$ cat config.mk
export PLATFORM = asap7
export DESIGN_NAME = spi_slave
export DESIGN_NICKNAME = d
export VERILOG_FILES = /design/src/rtl/spi_pkg.sv /design/src/rtl/spi_sync_edge.sv /design/src/rtl/spi_slave.sv
export SDC_FILE = /design/constraint.sdc
export NUM_CORES = 1
export LEC_CHECK = 0
export BUFFER_PORTS_ARGS = -buffer_cell BUFx2_ASAP7_75t_R
export CAP_MARGIN = 20
export CORE_MARGIN = 1.5
export CORE_UTILIZATION = 50
export CORNER = WC
export DETAILED_ROUTE_END_ITERATION = 10
export GPL_ROUTABILITY_DRIVEN = 0
export PLACE_DENSITY_LB_ADDON = 0.3
export SYNTH_ARGS = -nofsm -noshare
export SYNTH_HDL_FRONTEND = slang
export SYNTH_SLANG_ARGS = --single-unit
$ cat constraint.sdc
# times in ps, capacitances in fF
create_clock -name clk -period 375 [get_ports clk]
set_clock_uncertainty 20 [all_clocks]
set_input_delay 18.75 -clock clk [delete_from_list [all_inputs] [get_ports clk]]
set_output_delay 18.75 -clock clk [all_outputs]
set_load 10 [all_outputs]
$ cat src/rtl/spi_pkg.sv
`default_nettype none
// +---------------------------------------------------------------------------+
// | spi_pkg: shared constants for the SPI slave (sync depth, mode-0 edges).   |
// | Revision: 1.0                                                             |
// +---------------------------------------------------------------------------+
package spi_pkg;

  localparam int c_sync_depth = 3;

  typedef enum logic {
    EDGE_RISE = 1'b0,
    EDGE_FALL = 1'b1
  } edge_sel_t;

  // Mode 0: sample mosi on sclk rise, advance miso on sclk fall.
  localparam edge_sel_t c_sample_edge = EDGE_RISE;
  localparam edge_sel_t c_shift_edge  = EDGE_FALL;

endpackage
`default_nettype wire

$ cat src/rtl/spi_sync_edge.sv
`default_nettype none
// +---------------------------------------------------------------------------+
// | spi_sync_edge: 2-flop synchronizer plus one history flop for edge detect. |
// | Revision: 1.0                                                             |
// +---------------------------------------------------------------------------+
module spi_sync_edge
  import spi_pkg::*;
#(
  parameter logic RESET_VAL = 1'b0
) (
  input  logic clk,
  input  logic rst,
  input  logic din,
  output logic sync_level,
  output logic rise,
  output logic fall
);

  logic [c_sync_depth-1:0] r_sync;

  always_ff @(posedge clk or negedge rst) begin
    if (!rst) begin
      r_sync <= {c_sync_depth{RESET_VAL}};
    end else begin
      r_sync <= {r_sync[c_sync_depth-2:0], din};
    end
  end

  assign sync_level = r_sync[c_sync_depth-2];
  assign rise       =  r_sync[c_sync_depth-2] & ~r_sync[c_sync_depth-1];
  assign fall       = ~r_sync[c_sync_depth-2] &  r_sync[c_sync_depth-1];

endmodule
`default_nettype wire

$ cat src/rtl/spi_slave.sv
`default_nettype none
// +---------------------------------------------------------------------------+
// | spi_slave: mode-0 SPI slave, oversampled on clk. LSB-first by default;    |
// | define SPI_SLAVE_MSB_FIRST_EN for MSB-first.   Revision: 1.0              |
// +---------------------------------------------------------------------------+
module spi_slave
  import spi_pkg::*;
#(
  parameter int TXWIDTH = 8,
  parameter int RXWIDTH = 8
) (
  input  logic               clk,
  input  logic               rst,
  input  logic               sclk,
  input  logic               mosi,
  output logic               miso,
  input  logic               ss,
  input  logic [TXWIDTH-1:0] tx_buffer,
  input  logic               wr,
  output logic [RXWIDTH-1:0] rx_buffer
);

  localparam int c_tx_cw = $clog2(TXWIDTH);
  localparam int c_rx_cw = $clog2(RXWIDTH);
  localparam logic [c_tx_cw-1:0] c_tx_last = c_tx_cw'(TXWIDTH - 1);
  localparam logic [c_rx_cw-1:0] c_rx_last = c_rx_cw'(RXWIDTH - 1);
  localparam logic c_sample_level = (c_sample_edge == EDGE_RISE);
  localparam logic c_shift_level  = (c_shift_edge == EDGE_RISE);

  logic                    w_sclk_level;
  logic                    w_sclk_rise;
  logic                    w_sclk_fall;
  logic                    w_ss_level;
  logic                    w_ss_rise;
  logic                    w_ss_fall;
  logic                    w_sample;
  logic                    w_shift;
  logic                    w_mosi;
  logic                    w_tx_bit;
  logic [TXWIDTH-1:0]      w_tx_word;
  logic [TXWIDTH-1:0]      w_tx_shifted;
  logic [RXWIDTH-1:0]      w_rx_next;

  logic [c_sync_depth-2:0] r_mosi_sync;
  logic [TXWIDTH-1:0]      r_tx_hold;
  logic [TXWIDTH-1:0]      r_tx_shift;
  logic [RXWIDTH-1:0]      r_rx_shift;
  logic [c_tx_cw-1:0]      r_tx_cnt;
  logic [c_rx_cw-1:0]      r_rx_cnt;
  logic                    r_rx_done;

  spi_sync_edge #(.RESET_VAL(1'b0)) u_sclk_sync (
    .clk        (clk),
    .rst        (rst),
    .din        (sclk),
    .sync_level (w_sclk_level),
    .rise       (w_sclk_rise),
    .fall       (w_sclk_fall)
  );

  spi_sync_edge #(.RESET_VAL(1'b1)) u_ss_sync (
    .clk        (clk),
    .rst        (rst),
    .din        (ss),
    .sync_level (w_ss_level),
    .rise       (w_ss_rise),
    .fall       (w_ss_fall)
  );

  // mosi uses the same two-flop depth so it stays aligned with the sclk edge.
  always_ff @(posedge clk or negedge rst) begin
    if (!rst) begin
      r_mosi_sync <= '0;
    end else begin
      r_mosi_sync <= {r_mosi_sync[c_sync_depth-3:0], mosi};
    end
  end

  assign w_mosi   = r_mosi_sync[c_sync_depth-2];
  assign w_sample = (w_sclk_rise | w_sclk_fall) & (w_sclk_level == c_sample_level);
  assign w_shift  = (w_sclk_rise | w_sclk_fall) & (w_sclk_level == c_shift_level);

`ifdef SPI_SLAVE_MSB_FIRST_EN
  assign w_rx_next    = {r_rx_shift[RXWIDTH-2:0], w_mosi};
  assign w_tx_shifted = {r_tx_shift[TXWIDTH-2:0], 1'b0};
  assign w_tx_bit     = r_tx_shift[TXWIDTH-1];
`else
  assign w_rx_next    = {w_mosi, r_rx_shift[RXWIDTH-1:1]};
  assign w_tx_shifted = {1'b0, r_tx_shift[TXWIDTH-1:1]};
  assign w_tx_bit     = r_tx_shift[0];
`endif

  // A write landing on the word-start cycle must win over the stale holding value.
  assign w_tx_word = wr ? tx_buffer : r_tx_hold;
  assign miso      = ~w_ss_level & w_tx_bit;

  always_ff @(posedge clk or negedge rst) begin
    if (!rst) begin
      r_tx_hold  <= '0;
      r_tx_shift <= '0;
      r_rx_shift <= '0;
      r_tx_cnt   <= '0;
      r_rx_cnt   <= '0;
      r_rx_done  <= 1'b0;
      rx_buffer  <= '0;
    end else begin
      r_rx_done <= 1'b0;
      if (wr) begin
        r_tx_hold <= tx_buffer;
      end
      if (r_rx_done) begin
        rx_buffer <= r_rx_shift;
      end

      if (w_ss_level) begin
        r_tx_cnt <= '0;
        r_rx_cnt <= '0;
        if (w_ss_rise) begin
          r_tx_shift <= '0;
        end
      end else if (w_ss_fall) begin
        r_tx_shift <= w_tx_word;
        r_tx_cnt   <= '0;
        r_rx_cnt   <= '0;
      end else begin
        if (w_sample) begin
          r_rx_shift <= w_rx_next;
          if (r_rx_cnt == c_rx_last) begin
            r_rx_cnt  <= '0;
            r_rx_done <= 1'b1;
          end else begin
            r_rx_cnt <= r_rx_cnt + 1'b1;
          end
        end
        if (w_shift) begin
          if (r_tx_cnt == c_tx_last) begin
            r_tx_cnt   <= '0;
            r_tx_shift <= w_tx_word;
          end else begin
            r_tx_cnt   <= r_tx_cnt + 1'b1;
            r_tx_shift <= w_tx_shifted;
          end
        end
      end
    end
  end

endmodule
`default_nettype wire

==> results of run 1 <==
synthesized netlist by cell type:
cell | instances | area [sq um]
AND4x1 | 11 | 1.12
NOR2x1 | 6 | 0.525
XNOR2x2 | 2 | 0.321
AO21x2 | 1 | 0.102
BUFx3 | 9 | 0.787
TIEHIx1 | 1 | 0.0437
OA21x2 | 18 | 1.84
AO221x1 | 3 | 0.437
NAND2x2 | 1 | 0.146
INVx2 | 1 | 0.0583
AO21x1 | 4 | 0.350
OR2x2 | 7 | 0.612
AND2x2 | 4 | 0.350
DFFASRHQNx1 | 47 | 17.8
BUFx2 | 4 | 0.292
AO32x1 | 5 | 0.583
OAI21x1 | 3 | 0.350
OA211x2 | 1 | 0.117
BUFx6f | 2 | 0.292
INVx1 | 29 | 1.27
OR3x1 | 4 | 0.350
INVx3 | 1 | 0.0729
AOI21x1 | 1 | 0.117
NAND2x1 | 28 | 2.45
OR4x1 | 3 | 0.306
INVx4 | 1 | 0.0875
what timing repair did:
item | CTS | global route
endpoints found under the setup margin | 1 | 1
hold buffers | 38 | 0
setup buffers | 1 | 0
hold endpoints to repair | 30 | 0
resized for setup | 0 | 2
final cells by class:
type | count | share of cell area
Sequential cell | 47 | 0.456
Multi-Input combinational cell | 102 | 0.258
Timing Repair Buffer | 70 | 0.134
Tie cell | 47 | 0.0527
Tap cell | 56 | 0.0418
Inverter | 32 | 0.0381
Clock buffer | 7 | 0.0191
worst reg2reg max path: cells and delay by family (launching register included):
family          cells  stage delay (ps)
buf+inv             1               63
simple gates        1               49
compound gates      2               72
flops               1              136
flip-flops by register name (all words and copies together) (netlist names):
register,cells
r_rx_shift,8
r_tx_hold,8
r_tx_shift,8
rx_buffer,8
r_rx_cnt,3
r_tx_cnt,3
u_sclk_sync.r_sync,3
u_ss_sync.r_sync,3
r_mosi_sync,2
r_rx_done,1
layout by cell type, fill, tap and decap left out, drive strengths merged, types with 6 or more instances in the layout:
| master | count |
|---|---|
| TIEHI | 47 |
| BUF | 77 |
| OR2 | 7 |
| AND4 | 11 |
| DFFASRHQN | 47 |
| OA21 | 18 |
| NOR2 | 6 |
| INV | 32 |
| NAND2 | 29 |
report_power, final:
part | switching (uW) | internal [uW] | leakage (uW)
sequential | 5.59 | 93.9 | 0.103
clock | 33.2 | 26.5 | 0.0123
combinational | 19.1 | 18.3 | 0.238
through the flow:
stage / cells / area, sq um / total power [uW] / hold WS, ps
6_report: 361 / 39.0 / 197 / 4.47
5_1_grt: 361 / 39.0 / 205 / 3.72
4_1_cts: 361 / 39.0 / 198 / 6.50
3_5_place_dp: 315 / 35.4 / 134 / 5.67
3_3_place_gp: 315 / 35.4 / 133 / 5.50
2_1_floorplan: 243 / 32.8 / 129 / -44.1
layer usage:
| metal | GRT usage | routed length (um) |
|---|---|---|
| M2 | 0.115 | 183 |
| M3 | 0.0910 | 210 |
| M4 | 0.0183 | 31 |
| M5 | 0.0213 | 19 |
| M6 | 0 | 0 |
| M7 | 0 | 0 |
worst max path at each step:
stage	from	to	slack (ps)	cells past startpoint
global route	u_ss_sync.r_sync[1]	r_tx_shift[1]	1	5
detailed placement	u_ss_sync.r_sync[2]	r_tx_shift[0]	15	4
CTS	u_ss_sync.r_sync[1]	miso	3	3
global placement	u_ss_sync.r_sync[2]	r_tx_shift[0]	22	4
finish	u_ss_sync.r_sync[2]	r_tx_shift[1]	9	4
floorplan	u_ss_sync.r_sync[2]	r_rx_shift[6]	12	6
kinds of logic after synthesis:
family / synth area share
and+or+nand+nor: 0.190
DFF: 0.579
buffers and inverters: 0.0928
AOI/OAI and AO/OA: 0.126
xor gates and xnor gates: 0.0104
other: 0.00142
==> run_results.csv, run 1 <==
group,metric,value,unit
routing,route.detailed.drc,0,
critical_path,crit_family,"flip-flops",
die,io_pins,23,
min_path,hold_path_class,"in -> async",
status,status,"finished clean",
routing,firstDrtPassIters,3,
routing,vias,1931,
critical_path,path_cells,"BUFx2, OAI21x1, AND4x1, AO221x1",
critical_path,slowest_delay,136,ps
sta,slew-limit-headroom,0.643,
sta,finalWorstSetupSlack,8.96,ps
finish,multiInputGateArea,10.1,sq um
sta,hold_viol_final,0,
logic_synthesis,synth.distinct_cells,26,
critical_path,arrival,402,ps
critical_path,r2r-start,"u_ss_sync.r_sync[2]",
sta,tns,0,ps
die,die_y,10.8,um
finish,fin_util,0.659,
die,row_count,28,
power,power_density,5050,nW/um^2
power,p_leak,0.353,uW
job,cap_violations,0,
routing,wl_per_cell,1.23,um
logic_synthesis,yosysSeqAreaShare,0.579,
sta,fin_crit,366,ps
clocking,clockRootBuffer,"BUFx2",
sta,rsz0062_at_grt,"no",
critical_path,path_buf_inv,1,
routing,routed_wl,445,um
global_routing,grt_max_degree,33,
die,initial_core_util,0.520,
clocking,clock_path_buffers,2,
global_routing,grt_pass1_wl,792,um
power,irDropWorstVdd,1.94,mV
clocking,clock-sinks,47,
place,io_buffers,22,
critical_path,rr_worst_depth,4,
logic_synthesis,yosys_warnings,1,
sta,fmax,2730,MHz
logic_synthesis,syn-mean-instance-area,0.156,sq um
clocking,cts_tree,"built",
logic_synthesis,syn-cell-area,30.8,sq um
global_routing,grt_pass1_vias,1846,
global_routing,grt_remaining_overflow,0,
sta,slew_viol_final,0,
logic_synthesis,synth_seq_cells,47,
critical_path,reg2reg_setup_slack,9,ps
critical_path,cp-start-kind,"flop",
critical_path,crit_fanout,6,
finish,nNetsFinal,319,
clocking,clock_latency,82,ps
sta,setup_viol,0,
place,detailed_place_hpwl,313,um
finish,drive_gt1_frac,0.374,
critical_path,r2r-end,"r_tx_shift[1]",
clocking,cts_buffers,5,
finish,antennaDiodeCount,0,
global_routing,grt_use_total,0.0498,
finish,fillCellCount,317,
critical_path,critPathSlowestCell,"DFFASRHQNx1",
finish,regArea,17.8,sq um
routing,vias_per_cell,5.35,
clocking,cts-htree-levels,2,
finish,syn_to_final_growth,26.8,%
critical_path,crit_type,"reg -> reg",
sta,post-route-period-util,0.976,
routing,drtIter0Drc,59,
critical_path,cp-end-kind,"flop",
clocking,clkTransAtPathRegs,59,ps
die,die_w,10.8,um
die,core_area,59.2,sq um
sta,worst_pin_slew,114,ps
critical_path,cp_data_required_time,411,ps
place,dp_slack,14.6,ps
die,dieArea,118,sq um
logic_synthesis,syn_inst,197,
routing,final_antenna_net_count,0,
No activity file was read; power rests on OpenSTA's default activity.
==> run 2, diff against run 1 <==
Settings changed: CORE_ASPECT_RATIO from default to 0.9.
==> run_results.csv, run 2 (same netlist as run 1, synthesis figures left out) <==
group,metric,value,unit
die,dieArea,118,sq um
critical_path,r2r-end,"r_tx_shift[3]",
min_path,hold_path_class,"in -> async",
sta,slew_viol_final,0,
power,power_density,4990,nW/um^2
critical_path,cp-start-kind,"flop",
clocking,cts_resized,0,
routing,wl_per_cell,1.25,um
sta,tns,0,ps
sta,fmax,2780,MHz
sta,fin_crit,360,ps
power,irDropWorstVdd,1.62,mV
routing,final_antenna_net_count,0,
sta,post-route-period-util,0.959,
critical_path,arrival,394,ps
routing,firstDrtPassIters,2,
routing,wl_m4,35,um
die,io_pins,23,
routing,vias_per_cell,5.55,
place,io_buffers,22,
status,status,"finished clean",
sta,hold_viol_final,0,
die,initial_core_util,0.515,
power,intPower,136,uW
place,detailed_place_hpwl,321,um
clocking,clock_latency,81,ps
global_routing,grt_use_total,0.0511,
global_routing,grt_remaining_overflow,0,
sta,slew-limit-headroom,0.651,
die,die_y,10.4,um
finish,antennaDiodeCount,0,
die,core_area,59.8,sq um
sta,setup_viol,0,
clocking,clock-sinks,47,
routing,wl_m3,210,um
routing,vias,2002,
power,clock_power_share,0.295,
routing,route.detailed.drc,0,
critical_path,crit_type,"reg -> reg",
clocking,cts_buffers,5,
sta,worst_pin_slew,112,ps
power,p_sw,58.6,uW
critical_path,rr_worst_depth,5,
critical_path,cp-end-kind,"flop",
clocking,clkTransAtPathRegs,61,ps
die,die_w,11.3,um
power,switching_share,0.301,
critical_path,r2r-start,"u_ss_sync.r_sync[1]",
critical_path,critPathSlowestCell,"DFFASRHQNx1",
clocking,clock_path_buffers,2,
finish,drive_gt1_frac,0.378,
power,pwr-share-seq,0.510,
critical_path,cp_data_required_time,409,ps
finish,final_common_cell,"BUFx2",
global_routing,grt_pass1_wl,798,um
critical_path,slowest_delay,97,ps
global_routing,grt_max_degree,20,
critical_path,crit_fanout,17,
critical_path,path_cells,"BUFx6f, NAND2x2, AO21x2, OAI21x1, AO32x1",
routing,drtIter0Drc,75,
routing,wl_m2,191,um
finish,final_cell_mix,"BUFx2 (75), DFFASRHQNx1 (47), TIEHIx1 (47)",
job,cap_violations,0,
power,power,195,uW
finish,nNetsFinal,320,
clocking,cts_tree,"built",
critical_path,reg2reg_setup_slack,15,ps
power,p_comb_frac,0.195,
clocking,cts-htree-levels,2,
routing,routed_wl,452,um
sta,rsz0062_at_grt,"no",
finish,syn_to_final_growth,26.8,%
clocking,clockRootBuffer,"BUFx2",
power,p_leak,0.353,uW
global_routing,grt_pass1_vias,1861,
die,row_count,27,
finish,fillCellCount,304,
## run 2: power by group through the flow
stage	registers (uW)	clock network, uW	logic, uW
finish	99.3	57.5	38.0
detailed placement	102	0	32.2
floorplan	101	0	27.2
CTS	99.4	58.5	37.9
global placement	102	0	32.0
global route	99.8	61.8	40.7
## run 2: worst max-delay path by stage
stage,slack (ps),from,end,cells past startpoint
after global routing,3,u_ss_sync.r_sync[1],miso,3
after floorplan,12,u_ss_sync.r_sync[2],r_rx_shift[6],6
final,15,u_ss_sync.r_sync[1],r_tx_shift[3],5
after global placement,26,u_ss_sync.r_sync[1],r_tx_shift[2],5
after detailed placement,23,u_ss_sync.r_sync[1],r_tx_shift[0],5
after CTS,14,u_ss_sync.r_sync[1],miso,3
## run 2: what timing repair did
| action | in CTS | in global routing |
|---|---|---|
| setup buffers | 0 | 0 |
| hold buffers | 38 | 0 |
| endpoints found under the hold margin | 52 | 0 |
## run 2: area by class of cell
cell class,instances,area (sq um),share of cell area
inverters,32,1.49,0.0381
multi-input cells,102,10.1,0.258
clock buffers,8,0.714,0.0183
flip-flops and latches,47,17.8,0.456
tie cells,47,2.06,0.0526
well taps,54,1.57,0.0403
repair buffers,71,5.34,0.137
## run 2: per-stage QoR
step                      std cells   util  hold slack [ps]  setup slack (ps)  area [sq um]
after floorplan                 243      -            -44.1              12.0          32.8
after global placement          315  0.595             5.53              25.9          35.6
after detailed placement        315  0.595             5.67              23.3          35.6
after CTS                       361  0.653             3.96              13.8          39.1
after global routing            361  0.653             1.66              3.43          39.1
final                           361  0.653             5.13              15.4          39.1
## run 2: metal layers
metal / part of all wire / vias up / global-route usage
M1: - / 798 / -
M2: 0.42 / 1094 / 0.123
M3: 0.46 / 91 / 0.0947
M4: 0.077 / 19 / 0.0183
M5: 0.031 / 0 / 0.0154
M6: 0 / 0 / 0
M7: 0 / - / 0
## run 2: worst max-delay path: cells and delay by family, from the launching register on
family          cells  cell delay [ps]
simple gates        1               24
buf+inv             1               43
compound gates      3              146
flops               1               97
==> run 3, diff against run 2 <==
Settings changed: SLEW_MARGIN from default to 25, SYNTH_HIERARCHICAL from default to 1, SYNTH_MINIMUM_KEEP_SIZE from default to 0.
==> run_results.csv, run 3 <==
group,metric,value,unit
routing,wl_per_cell,1.31,um
clocking,cts-htree-levels,2,
clocking,clockRootBuffer,"BUFx2",
critical_path,crit_type,"reg -> reg",
critical_path,crit_fanout,8,
critical_path,arrival,428,ps
place,detailed_place_hpwl,334,um
critical_path,cp-end-kind,"flop",
power,irDropWorstVdd,1.97,mV
min_path,hold_path_class,"in -> async",
global_routing,grt_use_total,0.0536,
finish,antennaDiodeCount,0,
job,cap_violations,0,
sta,fmax,2580,MHz
logic_synthesis,yosys.area.top_type,"DFFASRHQNx1",
logic_synthesis,yosys-top-cells-area,"DFFASRHQNx1 (57%), OA21x2 (6.5%), NAND2x1 (5.9%)",
clocking,cts_buffers,5,
logic_synthesis,syn-cell-area,31.2,sq um
place,placedCellCount,323,
logic_synthesis,yosys_warnings,34,
logic_synthesis,synth.top_cell.area_share,0.571,
critical_path,cp-start-kind,"flop",
logic_synthesis,synth_ff_type,"DFFASRHQNx1",
finish,syn_to_final_growth,31.4,%
finish,drive_gt1_frac,0.428,
sta,tns,-95.2,ps
die,initial_core_util,0.515,
global_routing,grt_max_degree,23,
finish,final_cell_mix,"BUFx2 (81), DFFASRHQNx1 (47), TIEHIx1 (47)",
critical_path,r2r-end,"r_tx_shift[1]",
routing,routed_wl,491,um
clocking,clock_latency,85,ps
sta,setup_viol,17,
logic_synthesis,synth_seq_cells,47,
die,die_y,10.5,um
routing,route.detailed.drc,0,
clocking,clock_path_buffers,2,
logic_synthesis,syn_inst,195,
logic_synthesis,synth_most_common_cell,"DFFASRHQNx1",
die,dieArea,119,sq um
sta,fin_crit,387,ps
critical_path,r2r-start,"u_sclk_sync/r_sync[1]",
routing,vias,2066,
die,die_w,11.3,um
sta,post-route-period-util,1.03,
clocking,clock-sinks,47,
routing,firstDrtPassIters,4,
die,row_count,27,
logic_synthesis,synthArstFlopShare,1.00,
logic_synthesis,yosysSeqAreaShare,0.571,
critical_path,rr_worst_depth,7,
sta,slew_viol_final,0,
global_routing,grt_pass1_wl,832,um
power,power,214,uW
routing,drtIter0Drc,42,
sta,rsz0062_at_grt,"yes",
power,power_density,5220,nW/um^2
logic_synthesis,synth.distinct_cells,29,
critical_path,reg2reg_setup_slack,-12,ps
logic_synthesis,synthTopCellsByCount,"DFFASRHQNx1 (47), INVx1 (25), NAND2x1 (21)",
finish,nNetsFinal,333,
global_routing,grt_pass1_vias,1865,
status,violations,"negative setup slack",
routing,final_antenna_net_count,0,
sta,worst_pin_slew,158,ps
power,p_leak,0.403,uW
finish,layout.cells.non_filler,374,
routing,vias_per_cell,5.52,
logic_synthesis,syn-mean-instance-area,0.160,sq um
sta,finalWorstSetupSlack,-12.1,ps
die,core_area,60.6,sq um
finish,final_common_cell,"BUFx2",
clocking,cts_tree,"built",
global_routing,grt_remaining_overflow,0,
critical_path,cp_data_required_time,415,ps
status,status,"finished, violations left",
finish,fin_util,0.677,
sta,hold_viol_final,0,
sta,slew-limit-headroom,0.505,
die,io_pins,23,
clocking,clkTransAtPathRegs,70,ps
place,io_buffers,22,
## run 3: cell type report
cell class | count | area, sq um
Clock buffer | 6 | 0.539
Fill cell | 312 | 19.6
Tie cell | 47 | 2.06
Sequential cell | 47 | 17.8
Timing Repair Buffer | 84 | 6.47
Inverter | 29 | 1.39
Multi-Input combinational cell | 105 | 11.0
Tap cell | 54 | 1.57
Clock inverter | 2 | 0.190
## run 3: per-stage QoR
stage / setup slack (ps) / cell area (sq um) / hold WS, ps
final: -12.1 / 41.0 / 2.97
after global routing: -21.6 / 41.0 / 0.663
after CTS: -13.4 / 40.6 / 2.78
after detailed placement: -5.89 / 36.9 / 5.67
after global placement: 0.0398 / 36.9 / 5.48
after floorplan: -7.18 / 33.4 / -44.1
## run 3: routing by layer
layer	global-route usage	up-vias	share of wire	wire, um
M1	-	813	-	-
M2	0.127	1143	0.39	193
M3	0.101	92	0.49	240
M4	0.0179	18	0.079	39
M5	0.0178	0	0.035	17
M6	0	0	0	0
M7	0	-	0	0
## run 3: power by group
| group | total [uW] | switching, uW | internal (uW) |
|---|---|---|---|
| Clock | 58.9 | 38.3 | 20.5 |
| Combinational | 48.3 | 23.8 | 24.2 |
| Sequential | 107 | 7.96 | 98.8 |
## run 3: critical path, cell delays in order (launching register included)
cell,delay [ps]
DFFASRHQNx1,117
INVx4,24
NOR2x2,23
OR2x2,45
AO221x1,49
BUFx6f,36
NOR2x1,16
AO221x2,33
## run 3: how the worst max path moves through the flow
| stage | slack [ps] | from | depth (start not counted) | endpoint |
|---|---|---|---|---|
| floorplan | -7 | u_ss_sync/r_sync[1] | 7 | r_rx_shift[3] |
| global placement | 0.04 | u_sclk_sync/r_sync[1] | 6 | r_tx_cnt[2] |
| detailed placement | -6 | u_sclk_sync/r_sync[1] | 6 | r_tx_cnt[2] |
| CTS | -13 | u_sclk_sync/r_sync[1] | 7 | r_tx_shift[1] |
| global route | -22 | u_sclk_sync/r_sync[1] | 7 | r_tx_shift[1] |
| finish | -12 | u_sclk_sync/r_sync[1] | 7 | r_tx_shift[1] |
## run 3: kinds of logic (layout without fill, tap and decap cells)
kind of cell,count (synthesis),count (layout),synth area share
other,3,47,0.00420
AO/OA/AOI/OAI,44,44,0.160
flip-flops,47,47,0.571
buffers and inverters,40,121,0.0785
XOR/XNOR,2,2,0.0103
AND/OR/NAND/NOR,59,59,0.177
## run 3: what timing repair did
| action | CTS | global route |
|---|---|---|
| setup buffers | 0 | 2 |
| hold endpoints to repair | 41 | 0 |
| resized for setup | 2 | 7 |
| endpoints found under the setup margin | 18 | 21 |
| hold buffers | 41 | 0 |
| pin swaps | 0 | 10 |
